### config.mk
export PLATFORM = ihp-sg13g2
export DESIGN_NAME = traffic_phase_timer
export DESIGN_NICKNAME = d
export VERILOG_FILES = /design/src/rtl/traffic_light_pkg.sv /design/src/rtl/tick_prescaler.sv /design/src/rtl/traffic_phase_timer.sv
export SDC_FILE = /design/constraint.sdc
export NUM_CORES = 1
export LEC_CHECK = 0
export ABC_CLOCK_PERIOD_IN_PS = 2600
export BUFFER_PORTS_ARGS = -buffer_cell sg13g2_buf_4
export CAP_MARGIN = 15
export CELL_PAD_IN_SITES_DETAIL_PLACEMENT = 1
export CELL_PAD_IN_SITES_GLOBAL_PLACEMENT = 1
export CORE_MARGIN = 24
export CORE_UTILIZATION = 52
export CTS_CLUSTER_DIAMETER = 200
export DETAILED_ROUTE_END_ITERATION = 12
export PLACE_DENSITY = 0.95
export SLEW_MARGIN = 30
export SYNTH_ARGS = -nofsm -noshare
export SYNTH_HDL_FRONTEND = slang
export SYNTH_SLANG_ARGS = --single-unit
### constraint.sdc
create_clock -name clk -period 2.6 [get_ports clk]
set_clock_uncertainty 0.2 [all_clocks]
set_input_delay 0.13 -clock clk [delete_from_list [all_inputs] [get_ports clk]]
set_output_delay 0.13 -clock clk [all_outputs]
set_load 0.02 [all_outputs]
### src/rtl/traffic_light_pkg.sv
// Shared phase encodings and default timing for the traffic-light slice.
// Imported by the controller and by the phase timer.
package traffic_light_pkg;
  typedef enum logic [1:0] {
    IDLE   = 2'b00,
    RED    = 2'b01,
    GREEN  = 2'b10,
    YELLOW = 2'b11
  } phase_t;

  localparam int CNT_W_DEF = 8;
  localparam int RED_DEF_T = 10;
  localparam int YEL_DEF_T = 3;
  localparam int GRN_DEF_T = 8;
endpackage

### src/rtl/tick_prescaler.sv
// Cycle prescaler: divides the clock into time units.
// tick marks the last cycle of a unit while enabled.
module tick_prescaler
  import traffic_light_pkg::*;
#(
  parameter int TICK_DIV = 1
) (
  input  logic clk,
  input  logic reset,
  input  logic clr,
  input  logic en,
  output logic tick
);
  localparam int PW = (TICK_DIV > 1) ? $clog2(TICK_DIV) : 1;
  localparam logic [PW-1:0] LAST = PW'(TICK_DIV - 1);

  logic [PW-1:0] pre;

  assign tick = en && (pre == LAST);

  // count cycles within a unit; clear wins, idle holds
  always_ff @(posedge clk or posedge reset) begin
    if (reset) begin
      pre <= '0;
    end else if (clr) begin
      pre <= '0;
    end else if (en) begin
      pre <= (pre == LAST) ? '0 : pre + PW'(1);
    end
  end
endmodule

### src/rtl/traffic_phase_timer.sv
// Phase timing datapath for the traffic-light controller.
// Durations are latched into the active set only at clear.
module traffic_phase_timer
  import traffic_light_pkg::*;
#(
  parameter int CNT_W    = CNT_W_DEF,
  parameter int TICK_DIV = 1,
  parameter int RED_DEF  = RED_DEF_T,
  parameter int YEL_DEF  = YEL_DEF_T,
  parameter int GRN_DEF  = GRN_DEF_T
) (
  input  logic             clk,
  input  logic             reset,
  input  logic             red,
  input  logic             green,
  input  logic             yellow,
  input  logic             clear,
  input  logic             cfg_we,
  input  logic [1:0]       cfg_sel,
  input  logic [CNT_W-1:0] cfg_data,
  input  logic             err_clr,
  output logic             eq_red_time,
  output logic             eq_yellow_time,
  output logic             eq_green_time,
  output logic [CNT_W-1:0] remaining,
  output logic             phase_err
);
  logic [CNT_W-1:0] cnt;
  logic [CNT_W-1:0] pend_red, pend_grn, pend_yel;
  logic [CNT_W-1:0] act_red, act_grn, act_yel;
  logic [CNT_W-1:0] dsel, dur;
  logic multi_lit, one_lit, tick, last;
  logic wr_red, wr_grn, wr_yel;

  assign multi_lit = (red && green) || (red && yellow)
                   || (green && yellow);
  assign one_lit   = (red || green || yellow) && !multi_lit;

  assign wr_red = cfg_we && (cfg_sel == RED);
  assign wr_grn = cfg_we && (cfg_sel == GREEN);
  assign wr_yel = cfg_we && (cfg_sel == YELLOW);

  tick_prescaler #(
    .TICK_DIV(TICK_DIV)
  ) u_pre (
    .clk  (clk),
    .reset(reset),
    .clr  (clear),
    .en   (one_lit),
    .tick (tick)
  );

  // pick the active duration of the single lit phase
  always_comb begin
    dsel = '0;
    unique case (1'b1)
      one_lit && red:    dsel = act_red;
      one_lit && green:  dsel = act_grn;
      one_lit && yellow: dsel = act_yel;
      default:           dsel = '0;
    endcase
  end

  assign dur  = (dsel == '0) ? CNT_W'(1) : dsel;
  assign last = tick && (cnt >= dur - CNT_W'(1));

  assign eq_red_time    = red && last;
  assign eq_yellow_time = yellow && last;
  assign eq_green_time  = green && last;

  assign remaining = (one_lit && (dur > cnt)) ? dur - cnt : '0;

  // phase unit counter, saturating
  always_ff @(posedge clk or posedge reset) begin
    if (reset) begin
      cnt <= '0;
    end else if (clear) begin
      cnt <= '0;
    end else if (tick && (cnt != '1)) begin
      cnt <= cnt + CNT_W'(1);
    end
  end

  // pending durations take writes at any time
  always_ff @(posedge clk or posedge reset) begin
    if (reset) begin
      pend_red <= CNT_W'(RED_DEF);
      pend_grn <= CNT_W'(GRN_DEF);
      pend_yel <= CNT_W'(YEL_DEF);
    end else begin
      if (wr_red) pend_red <= cfg_data;
      if (wr_grn) pend_grn <= cfg_data;
      if (wr_yel) pend_yel <= cfg_data;
    end
  end

  // active durations update at phase boundaries, with write bypass
  always_ff @(posedge clk or posedge reset) begin
    if (reset) begin
      act_red <= CNT_W'(RED_DEF);
      act_grn <= CNT_W'(GRN_DEF);
      act_yel <= CNT_W'(YEL_DEF);
    end else if (clear) begin
      act_red <= wr_red ? cfg_data : pend_red;
      act_grn <= wr_grn ? cfg_data : pend_grn;
      act_yel <= wr_yel ? cfg_data : pend_yel;
    end
  end

  // sticky multi-light error, set beats clear
  always_ff @(posedge clk or posedge reset) begin
    if (reset) begin
      phase_err <= 1'b0;
    end else if (multi_lit) begin
      phase_err <= 1'b1;
    end else if (err_clr) begin
      phase_err <= 1'b0;
    end
  end
endmodule

==> results.md, run 1 <==
- Outcome: complete, but fails checks
- Violated checks: max-fanout violations, negative setup slack
- CTS Buffer Depth: 2
- Clock buffer count from CTS: 17
- Yosys top cell by area: dfrbpq_1
- Slew HR: 82.6%
- MaxCap Viol Count: 0
- Top cells by area, synth: dfrbpq_1 45%, mux2_1 13%, nand2_1 5.0%
- Worst vdd ir: 3630 uV
- Warnings, synthesis: 1
- Setup slack, reg-to-reg: 0.68 ns
- DRT antenna net count: 0
- GRT Util Overall: 9.53%
- Top_reg_cell synth: dfrbpq_1
- Worst skew pair latency: 0.33 ns
- Synth cell count leaders: 57 x dfrbpq_1, 43 x mux2_1, 43 x nand2_1, 25 x nor2_1, 21 x a21oi_1
- Cell Rows: 28
- Tcrit/Tclk final: 104%
- Number of fill cells in the layout: 702
- Worst setup EP type: primary output
- Mapped Area: 6200 um2
- H-tree depth: 4
- Register clock-pin slew on the reported worst setup and hold paths: 0.03 ns
- Pin count of the biggest net entering global routing: 17
- Lkg Pwr: 257 nW
- # IOs: 30
- Fin. max-slew vios: 0
- Endpoints failing setup: 5
- # Taps: 0
- DR iter-0 viols: 427
- Syn Inst Count: 368
- Min Tclk post-route: 2.69 ns
- Max-fanout violation count: 1
- Cell with the most instances after synthesis: dfrbpq_1
- Critical Path RT: 2.27 ns
- GPL Wtd Cong: 0.483
- Max Fanout on Critical Path: 4
- Grt ovf: 0
- Count of cell types in the netlist: 32
- DRC Markers: 0
- First-pass GRT wire length: 25.9 mm
- WP data arrival: 2.36 ns
- FF+latch count, synth: 57
- Die Width: 157 um
- Share of the synthesized area in the top cell type: 45.0%
- Syn_nets: 386
- Cell Area, Placed: 6600 um2
- Initial antenna violation count: 0
- Die ar.: 24700 um2
- Area grow syn2layout: 21.3%
- CTS sink cnt: 57
- Design Area, Final: 7520 um2
- Register area share after synthesis: 45.0%
- Pre-antenna DRT Iters: 5
- Fin. Hold Viols: 0
- Post-layout util: 65.2%
- Initial Utilization: 53.8%
- Post-DP HPWL: 10.5 mm
- CP Launch Type: flop
- Vias in the first global route: 3413
- Multi-input gate area: 3170 um2
- Die height: 157 um
- Crit path kind: flop to primary output
- Synth Area per Inst: 16.8 um2
- Vias per cell: 7.90
- Min-Delay Path Class: flop to flop
- Share of layout cells above drive strength 1: 13.4%
- Number of port buffers: 29
- Worst-margin pin slew: 0.436 ns
- # diodes: 0
- CTS tree: built
- Total vias in the final route: 3703
- Core area: 11500 um2
- Post-route setup slack: -0.0939 ns
- Fmax achieved: 0.371 GHz
- # nets final: 482
- DRT Wirelength: 18.6 mm
- FF+latch area: 2790 um2
- Clock Tree Root: buf_4
- Wirelength per Cell: 39.6 um
- PwrDens: 369 nW/um2
[routing by layer]
layer	wire [um]	global-route usage [%]
Metal3	7200	13.0
Metal2	9030	26.0
Metal5	57	0
Metal4	2270	0.803
[registers in the layout (all words and copies together) (netlist names)]
signal     count
pend_grn       8
phase_err      1
pend_red       8
act_grn        8
cnt            8
act_red        8
act_yel        8
pend_yel       8
[cells in the final DEF (no fill, tap or decap), types with 2 or more instances in the layout]
master / Yosys / final
a21o_1: 7 / 7
a21oi_1: 21 / 21
a221oi_1: 5 / 5
a22oi_1: 17 / 17
and2_1: 15 / 15
and3_1: 3 / 3
and4_1: 3 / 3
buf_1: 11 / 37
buf_2: 1 / 6
buf_4: 1 / 32
buf_8: 2 / 16
dfrbpq_1: 57 / 56
dlygate4sd3_1: 0 / 19
inv_1: 9 / 16
mux2_1: 43 / 43
nand2_1: 43 / 42
nand2b_1: 4 / 4
nand3_1: 16 / 16
nand3b_1: 7 / 7
nand4_1: 10 / 10
nor2_1: 25 / 25
nor2_2: 2 / 2
nor2b_1: 12 / 12
nor2b_2: 2 / 2
nor3_1: 6 / 6
nor4_1: 4 / 4
nor4_2: 2 / 2
o21ai_1: 18 / 18
or3_1: 4 / 4
xnor2_1: 15 / 15
[final timing paths]
path | end | start | depth (start not counted)
min in group asynchronous | pend_grn[0] | reset | 3
setup reg to reg | cnt[1] | cnt[0] | 7
max in group asynchronous | pend_grn[2] | reset | 6
hold / removal | pend_grn[0] | pend_grn[0] | 1
hold reg to reg | pend_grn[0] | pend_grn[0] | 1
setup / recovery | eq_red_time | act_grn[0] | 12
[report_power, final]
part           internal [mW]  switching (mW)
clock                  0.471           0.300
combinational          0.255           0.309
sequential              1.37          0.0648
total                   2.10           0.674
[through the flow]
step | power (mW) | setup TNS, ns | setup slack (ns) | instances | hold WS (ns)
after global routing | 2.86 | -1.25 | -0.218 | 469 | 0.138
after detailed placement | 1.89 | 0 | 0.137 | 404 | 0.0971
after global placement | 1.86 | 0 | 0.268 | 404 | 0.0843
after CTS | 2.67 | 0 | 0.0273 | 450 | 0.116
after floorplan | 1.75 | 0 | 0.648 | 368 | 0.0163
final | 2.77 | -0.199 | -0.0939 | 469 | 0.129
[repair_timing]
item	4_1_cts	5_1_grt
setup buffers	3	19
setup endpoints to repair	6	10
resized for setup	0	2
hold endpoints to repair	53	0
pin swaps	1	13
hold buffers	19	0
[area by class of cell]
type / count / area share, %
clock buffer: 17 / 5.21
clock inverter: 7 / 0.507
inverter: 9 / 0.651
multi-input combinational: 286 / 42.1
sequential: 57 / 37.1
timing repair buffer: 93 / 14.4
[worst max-delay path: stages (launching register included)]
cell and delay, ns:
dfrbpq_1 0.19, nor2b_1 0.10, a22oi_1 0.18, nand4_1 0.31, nor4_2 0.24, buf_2 0.15
nor2_1 0.07, a21o_1 0.14, a22oi_1 0.11, nand4_1 0.16, buf_2 0.13, a21oi_1 0.11
buf_4 0.14
[logic make-up after synthesis]
kind of cell / share of synthesized area, %
and+or+nand+nor: 23.6
AOI/OAI and AO/OA: 11.3
DFF: 45.0
muxes: 12.6
buffers and inverters: 3.95
xor gates and xnor gates: 3.51
No activity file was read; power rests on OpenSTA's default activity.
==> inputs of run 2 (changes only) <==
--- a/config.mk
+++ b/config.mk
@@ -14,6 +14,7 @@
 export CORE_UTILIZATION = 52
 export CTS_CLUSTER_DIAMETER = 200
 export DETAILED_ROUTE_END_ITERATION = 12
+export MAX_ROUTING_LAYER = Metal4
 export PLACE_DENSITY = 0.95
 export SLEW_MARGIN = 30
 export SYNTH_ARGS = -nofsm -noshare
==> run 2 against run 1 <==
Net effect: the flow still finishes with violations (max-fanout violations, negative setup slack); sequential power hardly changed; routed wire length is 1.2% lower; sequential share of layout area is 0.060 points lower; total power is 0.10% higher; setup slack better by 0.075 ns; clock power hardly changed; register-to-register slack worse by 0.03 ns; core utilization is 0.063 points higher; hold slack hardly changed; critical path type unchanged; largest power group unchanged; highest routed layer is now Metal4.
==> results.md, run 2 (synthesis gave the netlist of run 1 again) <==
- Outcome: complete, but fails checks
- Violated checks: max-fanout violations, negative setup slack
- Non-Filler Instances: 469 (unchanged)
- Die ar.: 24700 um2 (unchanged)
- Slew HR: 82.6% (about the same)
- Pre-CTS setup slack: 0.137 ns (unchanged)
- Lkg Pwr: 260 nW (+0.80%)
- Cell Area, Placed: 6600 um2 (unchanged)
- Final total power: 2.78 mW (+0.10%)
- Tcrit/Tclk final: 101% (-2.9 points)
- Worst setup EP type: primary output
- Die Width: 157 um (unchanged)
- Setup slack, reg-to-reg: 0.65 ns (-0.03 ns)
- Wirelength per Cell: 39.1 um (-1.2%)
- Vias in the first global route: 3438 (+0.73%)
- # Taps: 0 (unchanged)
- Crit Reg-Reg Endpoint: cnt[2]
- Cell Rows: 28 (unchanged)
- CTS Buffer Depth: 2 (unchanged)
- H-tree depth: 4 (unchanged)
- DRC Markers: 0 (unchanged)
- Total vias in the final route: 3634 (-1.9%)
- Max-fanout violation count: 1 (unchanged)
- Most frequent cells in the layout: 57 x dfrbpq_1, 43 x mux2_1, 42 x nand2_1
- # nets final: 482 (unchanged)
- Setup Total Neg Slack: -0.0336 ns (+0.166 ns)
- Register clock-pin slew on the reported worst setup and hold paths: 0.03 ns (about the same)
- DP Cell Count: 404 (unchanged)
- Worst-margin pin slew: 0.437 ns (+0.00113 ns)
- Max Fanout on Critical Path: 6 (+2)
- Fmax achieved: 0.382 GHz (+2.9%)
- DR iter-0 viols: 425 (-0.47%)
- Hold path depth: 1 (unchanged)
- Worst vdd ir: 3420 uV (-5.8%)
- Endpoints failing setup: 3 (-2)
- # IOs: 30 (unchanged)
- Critical Path RT: 2.27 ns (about the same)
- Clock Tree Root: buf_4
- Worst reg2reg path depth: 7 (unchanged)
- # diodes: 0 (unchanged)
- Post-DP HPWL: 10.5 mm (unchanged)
- DRT Wirelength: 18.3 mm (-1.2%)
- Die height: 157 um (unchanged)
- Min Tclk post-route: 2.62 ns (-0.0754 ns)
- Vias per cell: 7.75 (-1.9%)
- Worst skew pair latency: 0.33 ns (about the same)
- Core area: 11500 um2 (unchanged)
- CTS tree: built
- GRT Util Overall: 13.2% (+3.7 points)
- Pin count of the biggest net entering global routing: 17 (unchanged)
- DRT antenna net count: 0 (unchanged)
- First-pass GRT wire length: 25.9 mm (+0.14%)
- Clock buffer count from CTS: 17 (unchanged)
- Min-Delay Path Class: flop to flop
- GPL Wtd Cong: 0.593 (+23%)
- Initial antenna violation count: 0 (unchanged)
- MaxCap Viol Count: 0 (unchanged)
- Number of port buffers: 29 (unchanged)
- WHS Endpoint: act_red[6]
- Initial Utilization: 53.8% (unchanged)
- Worst r2r src: cnt[0]
- Most common cell after layout, fill and taps aside: dfrbpq_1
- Max stage delay on crit path: 0.33 ns (+0.02 ns)
- Fin. Hold Viols: 0 (unchanged)
- Crit path kind: flop to primary output
- Share of layout cells above drive strength 1: 13.6% (+0.21 points)
- CP Launch Type: flop
- Hold_sp: act_red[6]
- Grt ovf: 0 (unchanged)
- Area grow syn2layout: 21.5% (about the same)
- PwrDens: 369 nW/um2 (about the same)
- Fin. max-slew vios: 0 (unchanged)
- Post-route setup slack: -0.0185 ns (+0.0754 ns)
- Slowest-stage cell, CP: nand4_1
- WP data arrival: 2.29 ns (-0.07 ns)
- Cell Chain, Critical Path: nor2b_1, a22oi_1, nand4_1, nor2_2, o21ai_1, o21ai_1, a21oi_1, or3_1, a21oi_1, buf_4
- CTS sink cnt: 57 (unchanged)
- Pre-antenna DRT Iters: 5 (unchanged)
- Design Area, Final: 7530 um2 (about the same)
## run 2: changes by cell type in the layout (fill, tap and decap cells not counted)
| cell | previous run | this run |
|---|---|---|
| and4_1 | 3 | 2 |
| and4_2 | 0 | 1 |
| dfrbpq_1 | 56 | 57 |
| dfrbpq_2 | 1 | 0 |
| nor3_1 | 6 | 5 |
| nor3_2 | 1 | 2 |
## run 2: timing repair
item	4_1_cts	5_1_grt
hold buffers	19	0
setup buffers	3	19
pin swaps	1	13
hold endpoints to repair	53	0
gates resized for setup	0	3
endpoints found under the setup margin	6	10
## run 2: cell type report
cell class                      count  area (um2)
Clock buffer                       17         392
Clock inverter                      7        38.1
Fill cell                         694        4000
Inverter                            9        49.0
Multi-Input combinational cell    286        3180
Sequential cell                    57        2790
Timing Repair Buffer               93        1080
## run 2: routing by layer
metal   track usage (%)  wire (um)
Metal5                -          0
Metal4             1.03       1800
Metal3             12.9       7180
Metal2             25.8       9350
## run 2: per-stage QoR
| stage | utilization [%] | hold WS (ns) |
|---|---|---|
| 2_1_floorplan | - | 0.0163 |
| 5_1_grt | 65.3 | 0.149 |
| 6_report | 65.3 | 0.129 |
| 3_3_place_gp | 57.2 | 0.0843 |
| 3_5_place_dp | 57.2 | 0.0971 |
| 4_1_cts | 63.8 | 0.116 |
## run 2: worst max-delay path by stage
stage / from / to / slack [ns]
after detailed placement: yellow / remaining[1] / 0.14
after CTS: act_grn[1] / eq_yellow_time / 0.03
after global routing: act_grn[1] / eq_red_time / -0.12
after global placement: yellow / remaining[1] / 0.27
final: act_grn[1] / eq_red_time / -0.02
after floorplan: yellow / eq_green_time / 0.65
## run 2: power breakdown
group,switching [mW],internal [mW]
Clock,0.299,0.471
Sequential,0.0658,1.37
Combinational,0.310,0.258
Total,0.675,2.10
## run 2: critical path, delay by kind of cell, from the launching register on
family,cells,cell delay (ns)
AOI/OAI and AO/OA,5,0.78
and+or+nand+nor,4,0.86
buffers and inverters,1,0.13
DFF,1,0.18
==> inputs of run 3 (changes only) <==
--- a/config.mk
+++ b/config.mk
@@ -5,17 +5,16 @@
 export SDC_FILE = /design/constraint.sdc
 export NUM_CORES = 1
 export LEC_CHECK = 0
-export ABC_CLOCK_PERIOD_IN_PS = 2600
 export BUFFER_PORTS_ARGS = -buffer_cell sg13g2_buf_4
 export CAP_MARGIN = 15
 export CELL_PAD_IN_SITES_DETAIL_PLACEMENT = 1
 export CELL_PAD_IN_SITES_GLOBAL_PLACEMENT = 1
 export CORE_MARGIN = 24
-export CORE_UTILIZATION = 52
+export CORE_UTILIZATION = 49
 export CTS_CLUSTER_DIAMETER = 200
 export DETAILED_ROUTE_END_ITERATION = 12
 export MAX_ROUTING_LAYER = Metal4
-export PLACE_DENSITY = 0.95
+export PLACE_DENSITY = 0.91
 export SLEW_MARGIN = 30
 export SYNTH_ARGS = -nofsm -noshare
 export SYNTH_HDL_FRONTEND = slang
==> constraint.sdc (replaced) <==
create_clock -name clk -period 3 [get_ports clk]
set_clock_uncertainty 0.2 [all_clocks]
set_input_delay 0.15 -clock clk [delete_from_list [all_inputs] [get_ports clk]]
set_output_delay 0.15 -clock clk [all_outputs]
set_load 0.02 [all_outputs]
==> run 3 against run 2 <==
Net effect: non-clock buffer count shrank 22; setup slack gained 0.31 ns; register-to-register slack better by 0.61 ns; the flow finishes with violations (max-fanout violations); clock-buffer cell count stayed put; sequential power fell by 14%; highest routed layer unchanged; routed wire length decreased by 19%; critical path type unchanged; cell count fell by 4.7%.
==> results.md, run 3 (synthesis gave the netlist of run 1 again) <==
- Vias per cell: 7.00 (-9.7%)
- # nets final: 460 (-4.6%)
- Lkg Pwr: 319 nW (+23%)
- DRC Markers: 0 (unchanged)
- Worst skew pair latency: 0.33 ns (about the same)
- H-tree depth: 4 (unchanged)
- Tcrit/Tclk final: 90.2%
- Worst-margin pin slew: 0.358 ns (-0.0795 ns)
- Worst vdd ir: 4180 uV (+22%)
- Die Width: 160 um (+2.1%)
- Initial Utilization: 50.4% (-3.4 points)
- Total vias in the final route: 3129 (-14%)
- Fmax achieved: 0.369 GHz
- First-pass GRT wire length: 23.5 mm (-9.1%)
- Outcome: complete, but fails checks
- Non-Filler Instances: 447 (-4.7%)
- Share of layout cells above drive strength 1: 11.9% (-1.8 points)
- MaxCap Viol Count: 0 (unchanged)
- Core area: 12300 um2 (+6.8%)
- Pin count of the biggest net entering global routing: 17 (unchanged)
- Setup Total Neg Slack: 0 ns (+0.0336 ns)
- Min-Delay Path Class: input port to flop
- Worst Path Buf+Inv: 1 (unchanged)
- Min Tclk post-route: 2.71 ns
- Endpoints failing setup: 0 (-3)
- Post-layout util: 59.5% (-5.7 points)
- Number of fill cells in the layout: 774 (+12%)
- Post-CTS sizing: 0 (unchanged)
- Max-fanout violation count: 1 (unchanged)
- Post-DP HPWL: 10.2 mm (-2.6%)
- Die height: 160 um (+2.1%)
- Die ar.: 25800 um2 (+4.2%)
- DP Cell Count: 404 (unchanged)
- CTS sink cnt: 57 (unchanged)
- Slowest-stage cell, CP: nor4_2
- Initial antenna violation count: 0 (unchanged)
- Post-route setup slack: 0.294 ns (+0.312 ns)
- CP Launch Type: flop
- Violated checks: max-fanout violations
- Worst setup EP type: primary output
- Clock Tree Root: buf_4
- Cell Rows: 29 (+3.6%)
- Pre-antenna DRT Iters: 4 (-1)
- # IOs: 30 (unchanged)
- Most frequent cells in the layout: 57 x dfrbpq_1, 43 x mux2_1, 43 x nand2_1
- Fin. max-slew vios: 0 (unchanged)
- Critical Path RT: 2.65 ns (+0.38 ns)
- Wirelength per Cell: 33.3 um (-15%)
- Number of port buffers: 29 (unchanged)
- DRT Wirelength: 14.9 mm (-19%)
- Final total power: 2.32 mW (-16%)
- CP top delay family: simple AND/OR/NAND/NOR gates
- Pre-CTS setup slack: 0.480 ns (+0.343 ns)
- Clock buffer count from CTS: 17 (unchanged)
- WP data arrival: 2.36 ns (+0.07 ns)
- GRT Util Overall: 11.1% (-2.1 points)
- Fin. Hold Viols: 0 (unchanged)
- DRT antenna net count: 0 (unchanged)
- Vias in the first global route: 3381 (-1.7%)
- CTS tree: built
- Slew HR: 85.7% (+3.2 points)
- DR iter-0 viols: 270 (-36%)
- Most common cell after layout, fill and taps aside: dfrbpq_1
- CTS Buffer Depth: 2 (unchanged)
- Cell Chain, Critical Path: nor2b_1, a22oi_1, nand4_1, nor4_2, a21oi_1, a21o_1, a22oi_1, nand4_1, a21oi_1, buf_4
- Register clock-pin slew on the reported worst setup and hold paths: 0.03 ns (about the same)
- Max stage delay on crit path: 0.34 ns (about the same)
- Area grow syn2layout: 18.3%
- GPL Wtd Cong: 0.614 (+3.6%)
- Crit path kind: flop to primary output
- PwrDens: 317 nW/um2 (-14%)
- Grt ovf: 0 (unchanged)
- # diodes: 0 (unchanged)
- # Taps: 0 (unchanged)
- RSZ-0062 raised after global routing: no
- Max Fanout on Critical Path: 7 (+1)
## run 3: worst reg2reg max path, delay by kind of cell (launching register included)
family | cells | stage delay, ns
AND/OR/NAND/NOR | 4 | 0.69
flip-flops | 1 | 0.24
AO/OA/AOI/OAI | 1 | 0.21
buffers and inverters | 1 | 0.16
XOR/XNOR | 1 | 0.12
## run 3: cell type report
class | count | area (um2) | share of cell area [%]
multi-input combinational | 286 | 3160 | 43.1
sequential | 57 | 2790 | 38.1
clock inverter | 7 | 38.1 | 0.520
clock buffer | 17 | 392 | 5.35
inverter | 9 | 49.0 | 0.668
timing repair buffer | 71 | 898 | 12.2
## run 3: stage by stage
| stage | hold slack (ns) | cell area (um2) |
|---|---|---|
| floorplan | 0.0363 | 6200 |
| global placement | 0.0849 | 6590 |
| detailed placement | 0.102 | 6590 |
| CTS | 0.0168 | 7330 |
| global route | 0.0182 | 7330 |
| finish | 0.0242 | 7330 |
## run 3: what timing repair did
action | in CTS | in global routing
endpoints found under the hold margin | 53 | 0
setup buffers | 0 | 0
hold buffers | 19 | 0
## run 3: power breakdown
part           switching [mW]  total [mW]  internal [mW]
Combinational           0.226       0.432          0.206
Clock                   0.243       0.650          0.408
Sequential             0.0517        1.24           1.19
## run 3: path summary, 6_finish.rpt
| path | slack (ns) | endpoint | cells after the start | start |
|---|---|---|---|---|
| worst max-delay path | 0.29 | eq_green_time | 10 | act_grn[1] |
| worst min-delay path | 0.02 | pend_grn[2] | 3 | cfg_sel[0] |
| worst max register to register | 1.26 | cnt[6] | 7 | cnt[2] |
| worst min register to register | 0.12 | act_red[2] | 1 | act_red[2] |
| max in group asynchronous | 1.48 | pend_grn[0] | 6 | reset |
| min in group asynchronous | 0.32 | pend_yel[6] | 3 | reset |
## run 3: routing by layer
metal / part of all wire (%) / wire length (um) / GRT usage, %
Metal3: 40 / 6010 / 11.6
Metal2: 55 / 8220 / 21.0
Metal4: 4.3 / 641 / 0.540
Metal5: 0 / 0 / -
